**config.mk**
```make
export PLATFORM = asap7
export DESIGN_NAME = cdb_arbiter
export DESIGN_NICKNAME = d
export VERILOG_FILES = /design/src/rtl/cdb_arbiter_pkg.sv /design/src/rtl/cdb_arbiter_rr_priority_picker.sv /design/src/rtl/cdb_arbiter.sv
export SDC_FILE = /design/constraint.sdc
export NUM_CORES = 1
export LEC_CHECK = 0
export ABC_CLOCK_PERIOD_IN_PS = 1350
export BUFFER_PORTS_ARGS = -buffer_cell BUFx2_ASAP7_75t_R
export CORE_MARGIN = 1.5
export CORE_UTILIZATION = 56
export CORNER = TC
export CTS_BUF_LIST = BUFx16f_ASAP7_75t_R
export DETAILED_ROUTE_END_ITERATION = 12
export PLACE_DENSITY = 0.83
export SLEW_MARGIN = 20
export SYNTH_ARGS = -nofsm -noshare
export SYNTH_HDL_FRONTEND = slang
export SYNTH_SLANG_ARGS = --single-unit
```
**constraint.sdc**
```tcl
# times in ps, capacitances in fF
create_clock -name clk -period 1350 [get_ports clk]
set_input_delay 67.5 -clock clk [delete_from_list [all_inputs] [get_ports clk]]
set_output_delay 67.5 -clock clk [all_outputs]
set_load 1 [all_outputs]
```
**src/rtl/cdb_arbiter_pkg.sv**
```systemverilog
// Shared CDB definitions: datapath widths, the CDB_PACKET broadcast record
// and a small modulo helper used by the round-robin logic.
package cdb_arbiter_pkg;

   localparam int XLEN        = 32;
   localparam int ROB_TAG_LEN = 5;

   typedef struct packed {
      logic                   valid;
      logic [ROB_TAG_LEN-1:0] rob_tag;
      logic [XLEN-1:0]        data;
      logic [XLEN-1:0]        target_pc;
      logic                   mispredict;
   } CDB_PACKET;

   // Adds two indices modulo n; callers keep a < n and b <= n.
   function automatic int wrap_add(input int a, input int b, input int n);
      int s;
      s = a + b;
      if (s >= n) s = s - n;
      return s;
   endfunction

endpackage

```
**src/rtl/cdb_arbiter_rr_priority_picker.sv**
```systemverilog
// Round-robin priority picker: the first set request found scanning upward
// from ptr (wrapping) wins; purely combinational.
module rr_priority_picker
   import cdb_arbiter_pkg::*;
#(
   parameter int NUM_FU     = 4,
   parameter int FU_IDX_LEN = $clog2(NUM_FU)
) (
   input  logic [NUM_FU-1:0]     req,
   input  logic [FU_IDX_LEN-1:0] ptr,
   output logic [NUM_FU-1:0]     grant,
   output logic [FU_IDX_LEN-1:0] idx,
   output logic                  found
);

   always_comb begin
      int cand;
      grant = '0;
      idx   = '0;
      found = 1'b0;
      cand  = 0;
      for (int off = 0; off < NUM_FU; off++) begin
         cand = wrap_add(int'(ptr), off, NUM_FU);
         if (!found && req[cand]) begin
            found       = 1'b1;
            grant[cand] = 1'b1;
            idx         = FU_IDX_LEN'(cand);
         end
      end
   end

endmodule

```
**src/rtl/cdb_arbiter.sv**
```systemverilog
// Common data bus arbiter: one-entry holding buffer per FU, round-robin grant,
// registered CDB broadcast. Optional per-FU stall counters via CDB_STALL_CNT_EN.
module cdb_arbiter
   import cdb_arbiter_pkg::*;
#(
   parameter int NUM_FU     = 4,
   parameter int FU_IDX_LEN = $clog2(NUM_FU)
) (
   input  logic                                  clk,
   input  logic                                  reset,
   input  logic                                  flush,
   input  logic [NUM_FU-1:0]                     fu_valid,
   input  logic [NUM_FU-1:0][ROB_TAG_LEN-1:0]    fu_rob_tag,
   input  logic [NUM_FU-1:0][XLEN-1:0]           fu_data,
   input  logic [NUM_FU-1:0][XLEN-1:0]           fu_target_pc,
   input  logic [NUM_FU-1:0]                     fu_mispredict,
   output logic [NUM_FU-1:0]                     fu_ready,
   output logic                                  cdb_valid,
   output logic [ROB_TAG_LEN-1:0]                cdb_rob_tag,
   output logic [XLEN-1:0]                       cdb_data,
   output logic [XLEN-1:0]                       cdb_target_pc,
   output logic                                  cdb_mispredict
`ifdef CDB_STALL_CNT_EN
   ,
   output logic [NUM_FU-1:0][15:0]               fu_stall_cnt
`endif
);

   CDB_PACKET [NUM_FU-1:0]  hold_q;
   CDB_PACKET               cdb_q;
   logic [NUM_FU-1:0]       hold_valid;
   logic [NUM_FU-1:0]       grant;
   logic [NUM_FU-1:0]       ready;
   logic [FU_IDX_LEN-1:0]   rr_ptr;
   logic [FU_IDX_LEN-1:0]   win_idx;
   logic                    win_found;

   rr_priority_picker #(
      .NUM_FU     (NUM_FU),
      .FU_IDX_LEN (FU_IDX_LEN)
   ) u_picker (
      .req   (hold_valid),
      .ptr   (rr_ptr),
      .grant (grant),
      .idx   (win_idx),
      .found (win_found)
   );

   // A buffer being drained this cycle can take a new result on the same edge.
   always_comb begin
      hold_valid = '0;
      ready      = '0;
      for (int i = 0; i < NUM_FU; i++) begin
         hold_valid[i] = hold_q[i].valid;
         ready[i]      = !flush && (!hold_q[i].valid || grant[i]);
      end
   end

   always_ff @(posedge clk or posedge reset) begin
      if (reset) begin
         hold_q <= '0;
         cdb_q  <= '0;
         rr_ptr <= '0;
      end else if (flush) begin
         for (int i = 0; i < NUM_FU; i++) hold_q[i].valid <= 1'b0;
         cdb_q.valid <= 1'b0;
         rr_ptr      <= '0;
      end else begin
         for (int i = 0; i < NUM_FU; i++) begin
            if (fu_valid[i] && ready[i]) begin
               hold_q[i].valid      <= 1'b1;
               hold_q[i].rob_tag    <= fu_rob_tag[i];
               hold_q[i].data       <= fu_data[i];
               hold_q[i].target_pc  <= fu_target_pc[i];
               hold_q[i].mispredict <= fu_mispredict[i];
            end else if (grant[i]) begin
               hold_q[i].valid <= 1'b0;
            end
         end
         if (win_found) begin
            cdb_q  <= hold_q[win_idx];
            rr_ptr <= FU_IDX_LEN'(wrap_add(int'(win_idx), 1, NUM_FU));
         end else begin
            cdb_q.valid <= 1'b0;
         end
      end
   end

   assign fu_ready       = ready;
   assign cdb_valid      = cdb_q.valid;
   assign cdb_rob_tag    = cdb_q.rob_tag;
   assign cdb_data       = cdb_q.data;
   assign cdb_target_pc  = cdb_q.target_pc;
   assign cdb_mispredict = cdb_q.mispredict;

`ifdef CDB_STALL_CNT_EN
   logic [NUM_FU-1:0][15:0] stall_q;

   // Saturating; deliberately survives flush so stall history is kept.
   always_ff @(posedge clk or posedge reset) begin
      if (reset) begin
         stall_q <= '0;
      end else begin
         for (int i = 0; i < NUM_FU; i++) begin
            if (fu_valid[i] && !ready[i] && stall_q[i] != 16'hFFFF)
               stall_q[i] <= stall_q[i] + 16'd1;
         end
      end
   end

   assign fu_stall_cnt = stall_q;
`endif

endmodule

```
==> results of run 1 <==
per-layer routing:
metal	vias to the layer above	share of wire
M3	1594	0.48
M1	6318	-
M6	0	0
M7	-	0
M4	254	0.15
M5	0	0.050
M2	9950	0.32
state kept, by name, indices dropped and copies added (netlist names):
register        flops
cdb_data           32
cdb_mispredict      1
cdb_rob_tag         5
cdb_target_pc      32
cdb_valid           1
hold_q            284
rr_ptr              2
cell type report:
type	count	share of cell area
clock buffers	21	0.0224
clock inverters	13	0.00252
inverters	82	0.0122
multi-input cells	1026	0.340
flip-flops and latches	357	0.450
well taps	156	0.0151
tie cells	357	0.0519
repair buffers	389	0.106
stage by stage:
stage          total power (W)  area (sq um)  instances
2_1_floorplan         0.000619           267       1955
3_3_place_gp          0.000669           289       2355
3_5_place_dp          0.000675           290       2358
4_1_cts               0.000890           298       2392
5_1_grt               0.000918           301       2401
6_report              0.000893           301       2401
power breakdown:
group | switching (W) | leakage [nW] | internal (W)
registers | 0.0000409 | 67.9 | 0.000364
logic | 0.000126 | 124 | 0.000143
clock network | 0.000108 | 11.4 | 0.000110
worst max path at each step:
| stage | start | endpoint | depth (start not counted) |
|---|---|---|---|
| final | hold_q[70]$_DFFE_PP0P_ | cdb_target_pc[2]$_DFFE_PP0P_ | 10 |
| after global routing | hold_q[70]$_DFFE_PP0P_ | cdb_target_pc[4]$_DFFE_PP0P_ | 10 |
| after CTS | hold_q[70]$_DFFE_PP0P_ | cdb_rob_tag[1]$_DFFE_PP0P_ | 8 |
| after detailed placement | hold_q[70]$_DFFE_PP0P_ | cdb_data[30]$_DFFE_PP0P_ | 8 |
| after global placement | hold_q[70]$_DFFE_PP0P_ | cdb_data[27]$_DFFE_PP0P_ | 8 |
| after floorplan | reset | cdb_data[0]$_DFFE_PP0P_ | 1 |
cell families (layout without fill, tap and decap cells):
family | after synthesis | in the layout
compound gates | 662 | 662
buf+inv | 215 | 505
flops | 357 | 357
other cells | 1 | 357
simple gates | 364 | 364
synth_stat cells (all sizes together):
master / instances
OAI22: 1
OA211: 71
OA22: 1
DFFASRHQN: 357
AO211: 3
AOI21: 70
NAND2: 282
OR2: 1
AO21: 145
INV: 82
OA21: 294
BUF: 133
AO221: 2
AND3: 1
TIEHI: 1
AO22: 72
NOR2: 5
OAI21: 2
AND2: 75
AOI211: 1
==> results by group, run 1 <==
Status
  • Status: finished, final reports clean

Clock tree
  • Clk pin slew, worst setup/hold paths: 17 ps
  • PostCTS Resize Cnt: 0
  • CTS buffer count: 20
  • CTS tree: built
  • Clock Path Buffers: 3
  • Post-CTS Setup Bufs: 0
  • Hold-fix buffers, CTS: 0
  • Root Buffer Master: BUFx16f
  • Later-pin clock latency in the skew report: 74 ps
  • H-tree levels: 1
  • TritonCTS Sinks: about 360

Logic synthesis
  • Post-synthesis adder-cell area fraction: 0
  • Yosys warns: 1
  • Synth area leaders: DFFASRHQNx1, OA21x2, NAND2x1
  • Syn Area/Cell: around 0.16 sq um
  • Main combinational cell family by area after synthesis: compound AO/OA/AOI/OAI gates
  • Area of the mapped netlist: 252 sq um
  • Post-synth top area cell: DFFASRHQNx1
  • XOR/XNOR Fraction of Synth Area: 0
  • Share of the synthesized area in the top cell type: 0.538
  • Cells after Synth: 1599
  • Part of the Yosys area used for sequential elements: 0.538
  • Compound-Gate Fraction of Synth Area: 0.279
  • Distinct cells, synth: 25
  • Register bit total from synthesis: ~360
  • Simple-gate share of the synthesized area: 0.127

Worst setup path
  • Top delay family on crit path: buffers and inverters
  • Buf+Inv Stages, Crit Path: 5
  • Critical-path cell list: AND2x2 > AND3x1 > OR2x2 > BUFx3 > INVx3 > AND2x2 > BUFx3 > BUFx16f > BUFx16f > AOI21x1
  • Reg2Reg Depth: 10
  • Setup CP Type: reg -> reg
  • Reg-to-Reg End: cdb_target_pc[2]$_DFFE_PP0P_
  • CP Capture Type: register
  • Crit-path max cell delay: between 80 and 90 ps
  • WP data required: 1403 ps
  • Crit path max-delay cell type: DFFASRHQNx1
  • R2r startpoint: hold_q[70]$_DFFE_PP0P_
  • Critical path launch point type: register
  • Crit-path max FO: 71
  • Register-to-Register Setup Slack: 831 ps
  • CP Data Arrival Time: 572 ps

Floorplan
  • Core Footprint: 446 sq um
  • Die Ht: 24.2 um
  • Initial core utilization: 0.564
  • Die ar.: around 590 sq um
  • Chip width: 24.2 um
  • # IOs: 362
  • Row cnt: 78

STA
  • Tmin final: 519 ps
  • Setup TNS Final: 0 ps
  • Skew final: 7.31 ps
  • Setup violators final: 0
  • Fin. Hold Viols: 0
  • Slew headroom: 0.201
  • Fin crit share: 0.384
  • Slew @ Worst Pin: 256 ps
  • Fmax: 1930 MHz
  • Worst hold slack: 12.4 ps
  • Slew Viols, Final: 0
  • Setup WS post-layout: 831 ps
  • RSZ-0062 raised after global routing: false

Drt
  • Via count: 18100
  • Post-route ant nets: 0
  • Routed wire length: 6290 um
  • Routed wl M3: between 3000 and 4000 um
  • DR iter-0 viols: 505
  • Wl on M2: 1990 um
  • Vias/cell: roughly 7.5
  • Drt pass-1 iters: 4
  • Drt drc: 0
  • M4 WL: 938 um
  • DR WL/cell: 2.62 um

Worst hold path
  • Hold Crit Class: in -> async

Placed design
  • Routability cong.: 0.587
  • Port Buffers: 361
  • DP Wirelength: 4300 um
  • Setup WS pre-CTS: 823 ps

Pwr
  • Leakage power: 204 nW
  • VDD IR max: roughly 1.6 mV
  • PwrDens: between 2000 and 3000 mW/mm^2

Global routing
  • Most used routing layer: M2
  • Grt total ovfl: 0
  • All-Layer GR Usage: 0.125
  • Routing usage on M4: 0.0410
  • Vias in the first global route: 16400
  • M2 Use GR: 0.288
  • Largest net degree at the start of global routing: 173
  • M3 GRT Util: 0.252
  • First-pass GRT wire length: 9440 um

Finish
  • Leading cell type in the layout, fill and taps excluded: BUFx2
  • Fillers: 2193
  • Multi-input combinational cell area: between 100 and 150 sq um
  • Area delta synth->final: 19.6%
  • FF/Latch Area: 135 sq um
  • Most frequent cells in the layout: BUFx2, DFFASRHQNx1, TIEHIx1
  • Share of post-route cells with drive strength above 1: 0.388
  • Layout Utilization: 0.675
  • Final nets: 2520
  • # diodes: 0

Flow run
  • Max cap viols: 0
No activity file was read; power rests on OpenSTA's default activity.
==> run 2: changes to the inputs <==
ABC_CLOCK_PERIOD_IN_PS = 510   (was 1350)
clock period = 510 ps   (was 1350 ps; I/O delays follow)
==> results by group, run 2 (synthesized netlist as in run 1, its figures left out) <==
Drt
  • Via count: 21800 (was 18100)
  • Vias/cell: 7.28 (was 7.55)
  • Post-route ant nets: 0 (unchanged)
  • Routed wire length: 7530 um (was 6290 um)
  • Drt pass-1 iters: 4 (unchanged)
  • DR iter-0 viols: 607 (was 505)
  • Drt drc: 0 (unchanged)
  • DR WL/cell: 2.51 um (was 2.62 um)

Pwr
  • Leakage power: 241 nW (was 204 nW)
  • Sw frac: 0.318 (was 0.309)
  • Flop pwr share: 0.437 (was 0.454)
  • VDD IR max: 4.84 mV (was 1.64 mV)
  • Internal Power: 0.00169 W (was 0.000617 W)
  • NetSw: 0.000786 W (was 0.000276 W)
  • Comb pwr share: 0.325 (was 0.302)
  • PwrDens: 7220 mW/mm^2 (was 2970 mW/mm^2)
  • Clock share of power: 0.239 (was 0.244)

Finish
  • Top reg by flops: hold_q (unchanged)
  • Fin area: 343 sq um (was 301 sq um)
  • Max reg flops: 284 (unchanged)
  • Share of post-route cells with drive strength above 1: 0.517 (was 0.388)
  • Leading cell type in the layout, fill and taps excluded: BUFx2 (unchanged)
  • # diodes: 0 (unchanged)
  • Most frequent cells in the layout: BUFx2, DFFASRHQNx1, TIEHIx1 (unchanged)
  • Area delta synth->final: 36.2% (was 19.6%)
  • Final nets: 3117 (was 2520)

Floorplan
  • Initial core utilization: 0.564 (unchanged)
  • Core Footprint: 446 sq um (unchanged)
  • # IOs: 362 (unchanged)
  • Row cnt: 78 (unchanged)
  • Die ar.: 585 sq um (unchanged)
  • Die Ht: 24.2 um (unchanged)
  • Chip width: 24.2 um (unchanged)

Worst setup path
  • Setup CP Type: reg -> reg (unchanged)
  • Register-to-Register Setup Slack: 92 ps (was 831 ps)
  • Critical-path cell list: AO21x1 > AO221x2 > OAI21x1 > BUFx3 > AND2x2 > AO21x1 > AOI21x1 (was AND2x2 > AND3x1 > OR2x2 > BUFx3 > INVx3 > AND2x2 > BUFx3 > BUFx16f > BUFx16f > AOI21x1)
  • Crit-path max cell delay: 96 ps (was 80 ps)
  • CP dominant cell by count: AO21x1
  • Buf+Inv Stages, Crit Path: 1 (was 5)
  • WP data required: 560 ps (was 1403 ps)
  • Crit-path max FO: 55 (was 71)
  • CP Data Arrival Time: 468 ps (was 572 ps)
  • CP Capture Type: register (unchanged)
  • Crit path max-delay cell type: DFFASRHQNx1 (unchanged)
  • Critical path launch point type: register (unchanged)
  • Top delay family on crit path: compound AO/OA/AOI/OAI gates (was buffers and inverters)

STA
  • Skew final: 9.96 ps (was 7.31 ps)
  • Setup violators final: 0 (unchanged)
  • Setup TNS Final: 0 ps (unchanged)
  • RSZ-0062 raised after global routing: false (unchanged)
  • Fmax: 2390 MHz (was 1930 MHz)
  • Slew @ Worst Pin: 272 ps (was 256 ps)
  • Slew headroom: 0.151 (was 0.201)
  • Fin crit share: 0.820 (was 0.384)
  • Fin. Hold Viols: 0 (unchanged)
  • Tmin final: 418 ps (was 519 ps)
  • Worst hold slack: 4.10 ps (was 12.4 ps)
  • Slew Viols, Final: 0 (unchanged)

Placed design
  • DP Wirelength: 4380 um (was 4300 um)
  • Placed Area: 291 sq um (was 290 sq um)
  • Port Buffers: 361 (unchanged)
  • Routability cong.: 0.570 (was 0.587)

Flow run
  • Max cap viols: 0 (unchanged)

Clock tree
  • Later-pin clock latency in the skew report: 76 ps (was 74 ps)
  • CTS buffer count: 20 (unchanged)
  • Clk pin slew, worst setup/hold paths: 24 ps (was 17 ps)
  • H-tree levels: 1 (unchanged)
  • Root Buffer Master: BUFx16f (unchanged)
  • CTS tree: built (unchanged)
  • TritonCTS Sinks: 357 (unchanged)
  • Post-CTS Setup Bufs: 0 (unchanged)
  • PostCTS Resize Cnt: 0 (unchanged)
  • Clock Path Buffers: 3 (unchanged)
  • Hold-fix buffers, CTS: 482 (was 0)

Global routing
  • All-Layer GR Usage: 0.141 (was 0.125)
  • Vias in the first global route: 19500 (was 16400)
  • Largest net degree at the start of global routing: 118 (was 173)
  • Grt total ovfl: 0 (unchanged)
  • First-pass GRT wire length: 10700 um (was 9440 um)

Status
  • Status: finished, final reports clean (unchanged)

Worst hold path
  • Hold Crit Class: in -> reg (was in -> async)
run 2: final timing paths:
| kind | from | to | cells past startpoint |
|---|---|---|---|
| max in group asynchronous | reset | cdb_target_pc[10]$_DFFE_PP0P_ | 6 |
| min in group asynchronous | reset | hold_q[201]$_DFFE_PP0P_ | 5 |
| hold / removal | fu_target_pc[47] | hold_q[87]$_DFFE_PP0P_ | 4 |
| setup reg to reg | hold_q[141]$_DFFE_PP0P_ | cdb_target_pc[10]$_DFFE_PP0P_ | 7 |
| hold reg to reg | hold_q[53]$_DFFE_PP0P_ | cdb_data[20]$_DFFE_PP0P_ | 2 |
| setup / recovery | hold_q[141]$_DFFE_PP0P_ | cdb_target_pc[10]$_DFFE_PP0P_ | 7 |
run 2: cell type report:
type	instances	area, sq um
clock buffer	21	6.74
multi-input combinational	1026	102
tie	357	15.6
sequential	357	135
tap	156	4.55
fill	1662	103
timing repair buffer	986	73.6
inverter	82	3.78
clock inverter	14	0.919
run 2: layer usage:
layer | up-vias | global-route usage | wire length [um]
M7 | - | 0 | 0
M6 | 0 | 0 | 0
M5 | 2 | 0.0354 | 319
M4 | 312 | 0.0399 | 1190
M3 | 2424 | 0.300 | 3850
M2 | 11600 | 0.314 | 2170
M1 | 7513 | - | -
run 2: through the flow:
step / std cells / total power (W) / setup WS (ps) / utilization
4_1_cts: 2886 / 0.00243 / 120 / 0.749
2_1_floorplan: 1955 / 0.00163 / 164 / -
3_3_place_gp: 2369 / 0.00178 / 130 / 0.653
5_1_grt: 2999 / 0.00253 / 85.6 / 0.769
6_report: 2999 / 0.00247 / 91.7 / 0.769
3_5_place_dp: 2369 / 0.00179 / 124 / 0.653
run 2: tightest hold or removal path: stages:
cell and delay (ps):
BUFx2 15, BUFx2 17, BUFx2 17, OA21x2 23
run 2: power groups by stage:
| stage | sequential, W | combinational, W | clock, W |
|---|---|---|---|
| floorplan | 0.00107 | 0.000554 | 0 |
| global placement | 0.00109 | 0.000689 | 0 |
| detailed placement | 0.00109 | 0.000698 | 0 |
| CTS | 0.00107 | 0.000767 | 0.000587 |
| global route | 0.00109 | 0.000834 | 0.000608 |
| finish | 0.00108 | 0.000804 | 0.000590 |
==> run 3: changes to the inputs <==
ABC_CLOCK_PERIOD_IN_PS = 380   (was 510)
CORE_UTILIZATION = 51   (was 56)
PLACE_DENSITY = 0.8   (was 0.83)
clock period = 380 ps   (was 510 ps; I/O delays follow)
==> results by group, run 3 (synthesized netlist as in run 1, its figures left out) <==
STA
  • Slew @ Worst Pin: 252 ps (was 272 ps)
  • Fin crit share: 1.07 (was 0.820)
  • Slew Viols, Final: 0 (unchanged)
  • Tmin final: 407 ps (was 418 ps)
  • Slew headroom: 0.213 (was 0.151)
  • Setup WS post-layout: -26.9 ps (was 91.7 ps)
  • Setup violators final: 31 (was 0)
  • Fmax: 2460 MHz (was 2390 MHz)
  • Fin. Hold Viols: 0 (unchanged)
  • Skew final: 8.22 ps (was 9.96 ps)

Global routing
  • All-Layer GR Usage: 0.133 (was 0.141)
  • First-pass GRT wire length: 11000 um (was 10700 um)
  • Grt total ovfl: 0 (unchanged)
  • Largest net degree at the start of global routing: 154 (was 118)
  • Vias in the first global route: 19700 (was 19500)

Worst setup path
  • CP Data Arrival Time: 455 ps (was 468 ps)
  • Crit-path max cell delay: 82 ps (was 96 ps)
  • Crit-path max FO: 71 (was 55)
  • CP Capture Type: register (unchanged)
  • Critical path launch point type: register (unchanged)
  • WP data required: 428 ps (was 560 ps)
  • Crit path max-delay cell type: DFFASRHQNx1 (unchanged)
  • Critical-path cell list: INVx1 > AO221x2 > OAI21x1 > BUFx6f > AND2x2 > AO21x1 > AOI21x1 (was AO21x1 > AO221x2 > OAI21x1 > BUFx3 > AND2x2 > AO21x1 > AOI21x1)
  • Setup CP Type: reg -> reg (unchanged)

Clock tree
  • CTS tree: built (unchanged)
  • Root Buffer Master: BUFx16f (unchanged)
  • H-tree levels: 1 (unchanged)
  • TritonCTS Sinks: 357 (unchanged)
  • Later-pin clock latency in the skew report: 75 ps (was 76 ps)
  • CTS buffer count: 20 (unchanged)
  • Clock Path Buffers: 3 (unchanged)
  • Clk pin slew, worst setup/hold paths: 18 ps (was 24 ps)

Placed design
  • Port Buffers: 361 (unchanged)
  • DP Wirelength: 4490 um (was 4380 um)
  • Placed Area: 293 sq um (was 291 sq um)
  • Routability cong.: 0.570 (about the same)

Floorplan
  • Die ar.: 636 sq um (was 585 sq um)
  • Chip width: 25.2 um (was 24.2 um)
  • Core Footprint: 485 sq um (was 446 sq um)
  • Die Ht: 25.2 um (was 24.2 um)
  • # IOs: 362 (unchanged)
  • Row cnt: 81 (was 78)
  • Initial core utilization: 0.518 (was 0.564)

Finish
  • Final nets: 3291 (was 3117)
  • Layout Utilization: 0.733 (was 0.769)
  • Fin area: 356 sq um (was 343 sq um)
  • # diodes: 0 (unchanged)
  • Most frequent cells in the layout: BUFx2, DFFASRHQNx1, TIEHIx1 (unchanged)
  • Top reg by flops: hold_q (unchanged)
  • Leading cell type in the layout, fill and taps excluded: BUFx2 (unchanged)
  • Share of post-route cells with drive strength above 1: 0.545 (was 0.517)
  • Max reg flops: 284 (unchanged)
  • Fillers: 1886 (was 1662)
  • Area delta synth->final: 41.5% (was 36.2%)

Drt
  • DR iter-0 viols: 441 (was 607)
  • Via count: 22700 (was 21800)
  • Wl on M2: 2270 um (was 2170 um)
  • Vias/cell: 7.14 (was 7.28)
  • Routed wl M3: 3970 um (was 3850 um)
  • Drt drc: 0 (unchanged)
  • Routed wire length: 7740 um (was 7530 um)
  • DR WL/cell: 2.43 um (was 2.51 um)
  • Post-route ant nets: 0 (unchanged)
  • Drt pass-1 iters: 4 (unchanged)
  • M4 WL: 1130 um (was 1190 um)

Worst hold path
  • Hold Crit Class: in -> reg (unchanged)

Status
  • Failing checks: negative setup slack
  • Status: finished with violations (was finished, final reports clean)

Pwr
  • Leakage power: 255 nW (was 241 nW)
  • VDD IR max: 4.42 mV (was 4.84 mV)
  • PwrDens: 9570 mW/mm^2 (was 7220 mW/mm^2)

Flow run
  • Max cap viols: 0 (unchanged)
## run 3: cell types whose count changed in the layout (fill, tap and decap cells not counted)
cell | before | now
BUFx3 | 15 | 26
NAND2x1 | 282 | 280
INVx6 | 1 | 0
BUFx10 | 1 | 3
BUFx2 | 955 | 1116
INVx4 | 1 | 3
INVx2 | 8 | 7
NAND2x2 | 0 | 2
INVx3 | 4 | 2
## run 3: layer usage
metal / track usage / share of wire / vias up
M3: 0.279 / 0.51 / 2390
M7: 0 / 0 / -
M2: 0.289 / 0.29 / 12100
M6: 0 / 0 / 0
M5: 0.0446 / 0.047 / 0
M4: 0.0408 / 0.15 / 297
M1: - / - / 7859
## run 3: per-stage QoR
stage | setup TNS (ps) | total power [W] | worst slack [ps] | std cells | hold WS (ps)
floorplan | 0 | 0.00218 | 40.4 | 1955 | 29.7
global placement | 0 | 0.00239 | 43.8 | 2386 | 46.2
detailed placement | 0 | 0.00241 | 39.7 | 2386 | 46.3
CTS | 0 | 0.00331 | 31.0 | 2905 | -35.5
global route | -323 | 0.00349 | -22.2 | 3177 | -0.300
finish | -448 | 0.00341 | -26.9 | 3177 | 2.70
## run 3: final timing paths
check	slack [ps]	endpoint	start	cells past startpoint
max	-27	cdb_data[30]$_DFFE_PP0P_	hold_q[70]$_DFFE_PP0P_	7
min in group asynchronous	5	hold_q[275]$_DFFE_PP0P_	reset	5
min reg2reg	69	cdb_data[3]$_DFFE_PP0P_	hold_q[36]$_DFFE_PP0P_	2
max reg2reg	-27	cdb_data[30]$_DFFE_PP0P_	hold_q[70]$_DFFE_PP0P_	7
max in group asynchronous	156	hold_q[248]$_DFFE_PP0P_	reset	7
min	3	hold_q[117]$_DFFE_PP0P_	fu_data[45]	4
## run 3: layout make-up
cell class / count / area, sq um / share of cell area
clock inverter: 12 / 0.758 / 0.00213
tap: 162 / 4.72 / 0.0133
timing repair buffer: 1160 / 86.7 / 0.244
multi-input combinational: 1026 / 102 / 0.287
sequential: 357 / 135 / 0.380
inverter: 82 / 3.79 / 0.0106
clock buffer: 21 / 6.74 / 0.0189
tie: 357 / 15.6 / 0.0439
## run 3: power by group
group          switching (W)  leakage (nW)  internal [W]
Clock               0.000392          11.5      0.000391
Combinational       0.000528           176      0.000649
Sequential          0.000153          67.9       0.00129
## run 3: what timing repair did
item / 4_1_cts / 5_1_grt
endpoints found under the setup margin: 0 / 30
hold buffers: 486 / 269
gates resized for setup: 0 / 3
setup buffers: 0 / 2
hold endpoints to repair: 405 / 151
## run 3: worst max-delay path: cells and delay by family, from the launching register on
family / cells / cell delay [ps]
and+or+nand+nor: 1 / 60
AOI/OAI and AO/OA: 4 / 105
DFF: 1 / 82
buffers and inverters: 2 / 60
